## config.mk

```make
export PLATFORM = asap7
export DESIGN_NAME = zigzag_reorder_flat
export DESIGN_NICKNAME = d
export VERILOG_FILES = /design/src/rtl/zigzag_reorder_if.sv /design/src/rtl/zigzag_reorder.sv /design/src/flat_wrapper.sv
export SDC_FILE = /design/constraint.sdc
export NUM_CORES = 2
export LEC_CHECK = 0
export BUFFER_PORTS_ARGS = -buffer_cell BUFx2_ASAP7_75t_R
export CORE_MARGIN = 1
export CORE_UTILIZATION = 60
export CORNER = BC
export DETAILED_ROUTE_END_ITERATION = 7
export PLACE_DENSITY_LB_ADDON = 0.12
export SETUP_SLACK_MARGIN = 50.0
export SYNTH_ARGS = -nofsm -noshare
export SYNTH_HDL_FRONTEND = slang
export SYNTH_SLANG_ARGS = --single-unit
```

## constraint.sdc

```tcl
# times in ps, capacitances in fF
create_clock -name clk -period 960 [get_ports clk]
set_input_delay 0 -clock clk [delete_from_list [all_inputs] [get_ports clk]]
set_output_delay 0 -clock clk [all_outputs]
set_load 2 [all_outputs]
```

## src/rtl/zigzag_reorder_if.sv

```systemverilog
// Coefficient stream bundle between the DCT stage, the zigzag reorder and the quantiser.
// The master drives row-major coefficients in; the slave returns them in zigzag order.
`timescale 1ns/1ps
interface zigzag_reorder_if #(
  parameter int DATA_WIDTH = 12
);
  logic                         in_valid;
  logic signed [DATA_WIDTH-1:0] in_data;
  logic                         out_valid;
  logic signed [DATA_WIDTH-1:0] out_data;
  logic                         out_first;
  logic                         out_last;

  modport master (
    output in_valid, in_data,
    input  out_valid, out_data, out_first, out_last
  );

  modport slave (
    input  in_valid, in_data,
    output out_valid, out_data, out_first, out_last
  );
endinterface

```

## src/rtl/zigzag_reorder.sv

```systemverilog
// Ping-pong 8x8 block buffer: row-major coefficients in, JPEG zigzag order out.
// One bank fills while the other streams out at one coefficient per cycle.
`timescale 1ns/1ps
module zigzag_reorder #(
  parameter int DATA_WIDTH = 12,
  parameter int BLOCK_SIZE = 8
) (
  input  logic            clk,
  input  logic            rst_n,
  zigzag_reorder_if.slave zz
);

  localparam int         NCOEF = BLOCK_SIZE * BLOCK_SIZE;
  localparam logic [5:0] LAST  = 6'(NCOEF - 1);

  // Raster index for each zigzag position.
  localparam logic [5:0] ZZ [64] = '{
    6'd0,  6'd1,  6'd8,  6'd16, 6'd9,  6'd2,  6'd3,  6'd10,
    6'd17, 6'd24, 6'd32, 6'd25, 6'd18, 6'd11, 6'd4,  6'd5,
    6'd12, 6'd19, 6'd26, 6'd33, 6'd40, 6'd48, 6'd41, 6'd34,
    6'd27, 6'd20, 6'd13, 6'd6,  6'd7,  6'd14, 6'd21, 6'd28,
    6'd35, 6'd42, 6'd49, 6'd56, 6'd57, 6'd50, 6'd43, 6'd36,
    6'd29, 6'd22, 6'd15, 6'd23, 6'd30, 6'd37, 6'd44, 6'd51,
    6'd58, 6'd59, 6'd52, 6'd45, 6'd38, 6'd31, 6'd39, 6'd46,
    6'd53, 6'd60, 6'd61, 6'd54, 6'd47, 6'd55, 6'd62, 6'd63
  };

  typedef enum logic {IDLE, READ} state_t;

  logic signed [DATA_WIDTH-1:0] mem_a [64];
  logic signed [DATA_WIDTH-1:0] mem_b [64];

  logic [5:0] wcnt;
  logic       wbank;
  logic [1:0] full;

  state_t     state;
  logic       rbank;
  logic [5:0] rcnt;
  logic [5:0] rd_addr;

  logic                         vld_p1;
  logic                         first_p1;
  logic                         last_p1;
  logic signed [DATA_WIDTH-1:0] data_p1;

  logic       wr_done;
  logic       rd_done;
  logic       other_full;
  logic [1:0] wr_set;
  logic [1:0] rd_clr;

  assign wr_done    = zz.in_valid && (wcnt == LAST);
  assign rd_done    = (state == READ) && (rcnt == LAST);
  assign wr_set     = {wr_done & wbank, wr_done & ~wbank};
  assign rd_clr     = {rd_done & rbank, rd_done & ~rbank};
  // A bank completing on the same edge the current readout ends still chains without a bubble.
  assign other_full = full[~rbank] | (wr_done & (wbank != rbank));
  assign rd_addr    = ZZ[rcnt];

  // Write side: fill the current bank in raster order.
  always_ff @(posedge clk) begin
    if (zz.in_valid) begin
      if (wbank) mem_b[wcnt] <= zz.in_data;
      else       mem_a[wcnt] <= zz.in_data;
    end
  end

  always_ff @(posedge clk or negedge rst_n) begin
    if (!rst_n) begin
      wcnt  <= '0;
      wbank <= 1'b0;
      full  <= '0;
    end else begin
      if (zz.in_valid) begin
        wcnt <= wcnt + 6'd1;
        if (wcnt == LAST) wbank <= ~wbank;
      end
      full <= (full & ~rd_clr) | wr_set;
    end
  end

  // Read side: zigzag address issue, synchronous RAM read lands in the output stage (p1).
  always_ff @(posedge clk or negedge rst_n) begin
    if (!rst_n) begin
      state    <= IDLE;
      rbank    <= 1'b0;
      rcnt     <= '0;
      vld_p1   <= 1'b0;
      first_p1 <= 1'b0;
      last_p1  <= 1'b0;
      data_p1  <= '0;
    end else begin
      case (state)
        IDLE: begin
          vld_p1   <= 1'b0;
          first_p1 <= 1'b0;
          last_p1  <= 1'b0;
          if (|full) begin
            state <= READ;
            rbank <= ~full[0];
            rcnt  <= '0;
          end
        end
        READ: begin
          data_p1  <= rbank ? mem_b[rd_addr] : mem_a[rd_addr];
          vld_p1   <= 1'b1;
          first_p1 <= (rcnt == 6'd0);
          last_p1  <= (rcnt == LAST);
          rcnt     <= rcnt + 6'd1;
          if (rcnt == LAST) begin
            if (other_full) rbank <= ~rbank;
            else            state <= IDLE;
          end
        end
        default: state <= IDLE;
      endcase
    end
  end

  assign zz.out_valid = vld_p1;
  assign zz.out_first = first_p1;
  assign zz.out_last  = last_p1;
  assign zz.out_data  = data_p1;

endmodule
```

## src/flat_wrapper.sv

```systemverilog
// flat-port wrapper written by rule: the top's interface ports become plain ports
module zigzag_reorder_flat 
#(
  parameter int DATA_WIDTH = 12,
  parameter int BLOCK_SIZE = 8
)
  (clk, rst_n, zz_in_valid, zz_in_data, zz_out_valid, zz_out_data, zz_out_first, zz_out_last);
  zigzag_reorder_if #(.DATA_WIDTH(DATA_WIDTH)) zz_i ();
  input  logic clk;
  input  logic rst_n;
  input wire logic [$bits(zz_i.in_valid)-1:0] zz_in_valid;
  input wire logic [$bits(zz_i.in_data)-1:0] zz_in_data;
  output wire logic [$bits(zz_i.out_valid)-1:0] zz_out_valid;
  output wire logic [$bits(zz_i.out_data)-1:0] zz_out_data;
  output wire logic [$bits(zz_i.out_first)-1:0] zz_out_first;
  output wire logic [$bits(zz_i.out_last)-1:0] zz_out_last;
  assign zz_i.in_valid = zz_in_valid;
  assign zz_i.in_data = zz_in_data;
  assign zz_out_valid = zz_i.out_valid;
  assign zz_out_data = zz_i.out_data;
  assign zz_out_first = zz_i.out_first;
  assign zz_out_last = zz_i.out_last;
  zigzag_reorder #(.DATA_WIDTH(DATA_WIDTH), .BLOCK_SIZE(BLOCK_SIZE)) u_core (.clk(clk), .rst_n(rst_n), .zz(zz_i));
endmodule
```

=== Yosys cells after proc, flatten, opt, wreduce, memory -nomap -nowiden ===
Memories as Yosys holds them, arrays and structs flattened.
Index checks and enable logic that the tools add are counted.

* Memories kept: 3
* Output and inout bits: 15
* Latch bits: 0
* Bits in writable memories: 1536
* Input bits: 15
* Register bits after elaboration: 32
* Word-level logic and storage cells: 67
* ROM bits: 384

* Order comparisons: 2
* Muxes and demuxes: 24
* Shift operators: 0
* Reductions and logical operators: 6
* Divide/modulo/power cells: 0
* Equality and inequality tests: 6
* $add $sub $neg: 2
* Bitwise operators: 14
* Multipliers: 0

{| class="wikitable"
|+ Memories
! name !! words !! bits a word !! rd ports !! clocked after memory_dff !! wr ports !! RTL line !! source
|-
| u_core.mem_a || 64 || 12 || 1 || 0 || 1 || zigzag_reorder.sv:30 || <nowiki>logic signed [DATA_WIDTH-1:0] mem_a [64];</nowiki>
|-
| u_core.mem_b || 64 || 12 || 1 || 0 || 1 || zigzag_reorder.sv:31 || <nowiki>logic signed [DATA_WIDTH-1:0] mem_b [64];</nowiki>
|-
| (name not given) || 64 || 6 || 1 || 0 || 0 || zigzag_reorder.sv:59 || <nowiki>assign rd_addr = ZZ[rcnt];</nowiki>
|}

{| class="wikitable"
|+ Operators with widths
! kind !! number
|-
| $mux 6 || 3
|-
| $mux 1 || 14
|-
| $add 6x1->6 const B || 2
|-
| $eq 6x6->1 const B || 2
|-
| $mux 12 || 1
|-
| $pmux 6 s2 || 1
|-
| $pmux 1 s2 || 5
|-
| $ge 7x7->1 const B || 1
|-
| $not 6->7 || 1
|-
| $logic_not 6->1 || 1
|-
| $and 1x1->1 || 5
|-
| $ne 2x2->1 const B || 2
|-
| $not 1->1 || 4
|-
| $reduce_and 3->1 || 1
|-
| $and 2x2->2 || 1
|-
| $logic_and 1x1->1 || 2
|-
| $lt 1x2->1 const B || 1
|-
| $ne 2x1->1 const B || 1
|-
| $not 2->2 || 1
|-
| $or 2x2->2 || 1
|-
| $reduce_and 2->1 || 1
|-
| $reduce_or 2->1 || 1
|-
| $ne 1x1->1 || 1
|-
| $or 1x1->1 || 1
|}

=== Longest topological paths before layout ===
* Word-level depth: 7
* Gate-level depth with buffers: 17
* Mapped depth without buffers: 10

=== Worst setup path before layout ===
No wires, ideal clock.

* Path type: register to register
* From: reg u_core.rcnt[0]
* To: reg u_core.data_p1[3] (netlist: u_core.zz.out_data[3])
* Data arrival time: 316.6 ps
* Path buffers: 5
* Library setup time: 14.9 ps
* Slack: 628.5 ps
* Cell stages (with the launch flop): 16
* Data required time: 945.1 ps
* Clock period less this slack: 331.5 ps
* Cells stage by stage: DFFASRHQNx1 BUFx6f INVx3 BUFx4f AO21x1 NAND2x1 AOI221x1 OR3x1 BUFx6f BUFx2 BUFx2 AND2x2 OA33x2 AOI21x1 AO32x1 AO221x1

* Cells in the longest elaborated chain, start to end: 6
* Elaborated cells between the ends (all ways): 7
* Those cells by class: mux (3); bitwise (1); memory (3)

{| class="wikitable"
|+ Ends and longest elaborated chain
! what !! RTL line !! source
|-
| from (decl) || zigzag_reorder.sv:39 || <nowiki>logic [5:0] rcnt;</nowiki>
|-
| from (signal assigned) || zigzag_reorder.sv:110 || <nowiki>rcnt <= rcnt + 6'd1;</nowiki>
|-
| $not 6->7 (not written as such) (*) || zigzag_reorder.sv:59 ||
|-
| $mem_v2 64x6 (*) || n/a ||
|-
| $mux 6 (not written as such) (*) (2 in a row) || zigzag_reorder.sv:59 ||
|-
| $mem_v2 64x12, on equally long branches || n/a ||
|-
| $mux 12 (*) || zigzag_reorder.sv:106 || <nowiki>data_p1 <= rbank ? mem_b[rd_addr] : mem_a[rd_addr];</nowiki>
|-
| to (signal assigned) || zigzag_reorder.sv:106 ||
|-
| to (decl) || zigzag_reorder.sv:45 || <nowiki>logic signed [DATA_WIDTH-1:0] data_p1;</nowiki>
|}

Every way passes the cells marked *; elsewhere a longest branch is shown, timed or not. The select of a mux whose other input is x is not followed.
A chain may end at the register's enable or synchronous reset.

=== Worst setup path after layout ===
* From: reg u_core.rcnt[1]
* To: reg u_core.data_p1[7] (netlist: u_core.zz.out_data[7])

The elaborated chain is that of the path after synthesis.

==> results.yml <==
placement:
  io_buffers: 29
  dpl_worst_slack_ps: 331
  hpwl_microns: 15100
  routabilityCongestion: 0.599
  place_area_sq_mm: 0.00103
  dp_cells: 7669
global_routing:
  grt_pass1_wl_microns: 38700
  grt_overflow: 0
  grt_usage: 0.159
  grt_max_degree: 157
  grt_pass1_vias: 63100
power_and_ir_drop:
  worst_ir_drop_vdd_mv: 3.01
  power_mw: 9.73
  p_per_area_mw_per_mm2: 9110
  p_leak_nw: 641
floorplanning:
  core-area_sq_mm: 0.00176
  initial_core_util: 0.606
  die_w_microns: 44.2
  io_pins: 30
  rows: 155
  fp.dieArea_sq_mm: 0.00195
  dieHeight_microns: 44.2
sta:
  maxSlewViolCount: 84
  worst_pin_slew_ps: 345
  final-setup-viol-count: 0
  hold_ws_ps: 5.67
  setup_tns_ps: 0
  period_needed_ps: 709
  fmax_mhz: 1410
  finalWorstSetupSlack_ps: 251
  hold_viol_final: 0
  fin_crit_sh: 0.738
  rsz0062_at_grt: "no"
  finalClockSkew_ps: 12.5
  relSlewSlack: -0.0789
yosys:
  synthAdderAreaFrac: 0
  synth_area_sq_mm: 0.00107
  synth.top_cell.area_share: 0.419
  syn_avg_cell_area_sq_um: 0.133
  ys_top_cells_by_area: "DFFHQNx1 42%, AO21x1 12%, NOR2x1 12%"
  synth_area_leader_cell: "DFFHQNx1"
  syn-instance-count: 8037
  synth_warnings: 1
  synthXorXnorAreaFrac: 0.000600
  synth_comb_area_leader: "compound AO/OA/AOI/OAI gates"
  yosysUniqueCellTypes: 41
  yosys_register_bits: 1568
  synth_compound_area_frac: 0.262
  synth_simple_gate_area_frac: 0.238
  ys_seq_area_frac: 0.431
worst_setup_path:
  path_delay_family: "compound AO/OA/AOI/OAI gates"
  r2r_slack_ps: 251
  crit_path_start_kind: "flip-flop"
  worstSetupEndpointType: "flip-flop"
  r2r-end: "u_core.zz.out_data[7]"
  critical_path_class: "flip-flop to flip-flop"
  max_stage_delay_ps: 110
  cp-startpoint: "u_core.rcnt[1]"
  crit_chain: "INVx1 -> AND2x2 -> AO21x1 -> AO32x2 -> OR3x4 -> BUFx6f -> OA211x2 -> OR4x1 -> AO33x2 -> AO221x1"
  crit_required_ps: 1039
  cp-endpoint: "u_core.zz.out_data[7]"
  worst-path-buf-inv: 2
  worstPathArrival_ps: 787
  worstRegToRegCells: 10
  r2r-start: "u_core.rcnt[1]"
  crit_path_max_fanout: 94
  critPathSlowestCell: "OR3x4"
  path_depth: 10
run:
  max_cap_violations: 0
finish:
  drive_above_1_share: 0.124
  multi_input_area_sq_um: 536
  syn2layout_area_growth_pct: -0.0152
  fin_util: 0.606
  fin_cells: 7897
  fillers: 8865
  nets: 7458
  fin_area_sq_mm: 0.00107
  diodes: 0
  ff_latch_area_sq_um: 460
clock_tree:
  numCtsBuffers: 80
  cts_tree: "built"
  clock-sinks: 1568
  clockBufferDepth: 3
  clk_pin_slew_worst_paths_ps: 15
  cts.root.buffer_cell: "BUFx8"
  htree_num_levels: 3
  insertion_delay_ps: 91
routing:
  vias: 74200
  drt_pass1_iterations: 6
  drt-wirelength-per-cell_microns: 3.40
  drt_wl_total_microns: 26800
  drc: 0
  via_per_inst: 9.40
  antenna_left: 0
  drt_iter0_drc: 2000
status:
  violations: "slew limit"
  status: "complete, but fails checks"
worst_hold_path:
  hold_class: "primary input to flip-flop"
-- sequential cells by signal (all words and copies together) (netlist names) --
register             flops
u_core.wcnt              6
u_core.mem_a           768
u_core.mem_b           768
u_core.zz.out_first      1
u_core.state             1
u_core.zz.out_last       1
u_core.rcnt              6
u_core.rbank             1
u_core.zz.out_data      12
u_core.wbank             1
u_core.zz.out_valid      1
u_core.full              2
-- worst min-delay path, delay by kind of cell --
| kind | cells | cell delay [ps] |
|---|---|---|
| buf+inv | 4 | 74 |
| compound gates | 1 | 27 |
-- logic make-up after synthesis --
group                     count (synthesis)
xor gates and xnor gates                  4
DFF                                    1568
and+or+nand+nor                        2812
AOI/OAI and AO/OA                      2604
other                                     1
buffers and inverters                  1048
-- how the worst min path moves through the flow --
stage,start,to,slack [ps],cells past startpoint
6_report,zz_in_data[9],u_core.mem_a[35][9],6,5
5_1_grt,zz_in_data[2],u_core.mem_b[5][2],4,7
4_1_cts,zz_in_data[5],u_core.mem_a[9][5],1,5
3_5_place_dp,rst_n,u_core.zz.out_valid,20,1
3_3_place_gp,rst_n,u_core.zz.out_valid,21,1
2_1_floorplan,rst_n,u_core.full[0],-17,0
-- per-layer routing --
layer	wire length, microns	track usage
M7	0	0
M6	5	0
M5	611	0.0260
M4	3470	0.0409
M3	13100	0.331
M2	9610	0.375
-- synth_stat cells --
master	count
OA22x2	12
AO22x1	6
DFFASRHQNx1	32
NOR2x1	1477
BUFx2	816
NAND3x1	2
BUFx4f	8
AO221x1	62
OR4x1	137
OA31x2	2
OA21x2	185
BUFx3	46
AO222x2	1
OAI22x1	1
AO33x2	47
OR2x2	17
AOI211x1	266
TIEHIx1	1
AOI22x1	2
DFFHQNx1	1536
OAI21x1	78
AND2x2	127
NAND2x1	556
AND4x2	1
OA33x2	58
AOI221x1	12
OR5x1	8
AO211x2	4
BUFx6f	5
AND3x1	41
OR3x1	33
AND5x1	4
AND2x4	1
INVx3	2
OA211x2	146
XNOR2x2	4
AOI21x1	144
AND4x1	408
INVx1	171
AO21x1	1486
AO32x1	92
-- layout make-up --
| type | count | share of cell area |
|---|---|---|
| Multi-Input combinational cell | 5420 | 0.502 |
| Clock inverter | 13 | 0.00161 |
| Timing Repair Buffer | 168 | 0.0140 |
| Tie cell | 32 | 0.00131 |
| Tap cell | 388 | 0.0106 |
| Sequential cell | 1568 | 0.431 |
| Inverter | 173 | 0.00714 |
| Clock buffer | 135 | 0.0331 |
-- what timing repair did --
action / 4_1_cts / 5_1_grt
hold buffers: 78 / 1
setup buffers: 0 / 0
hold endpoints to repair: 676 / 16
resized for setup: 0 / 0
-- report_power, final --
| group | switching [mW] | internal, mW |
|---|---|---|
| Clock | 0.897 | 1.04 |
| Combinational | 0.978 | 1.54 |
| Sequential | 0.855 | 4.42 |
| Total | 2.73 | 7.00 |
-- cells in the final DEF, fill, tap and decap left out, types with 17 or more instances in the layout --
cell	instances
AO32x1	91
DFFHQNx1	1536
AND3x1	38
AO21x1	1486
AO221x1	61
OA211x2	146
BUFx2	109
OR3x1	32
OR4x1	137
BUFx3	47
BUFx12	18
AND4x1	408
OAI21x1	78
AOI21x1	144
OA21x2	185
OR2x2	17
INVx1	171
TIEHIx1	32
NOR2x1	1477
AND2x2	126
BUFx16f	77
BUFx6f	24
AOI211x1	266
AO33x2	47
DFFASRHQNx1	32
OA33x2	58
NAND2x1	555
Power figures use the tool's default switching activity.
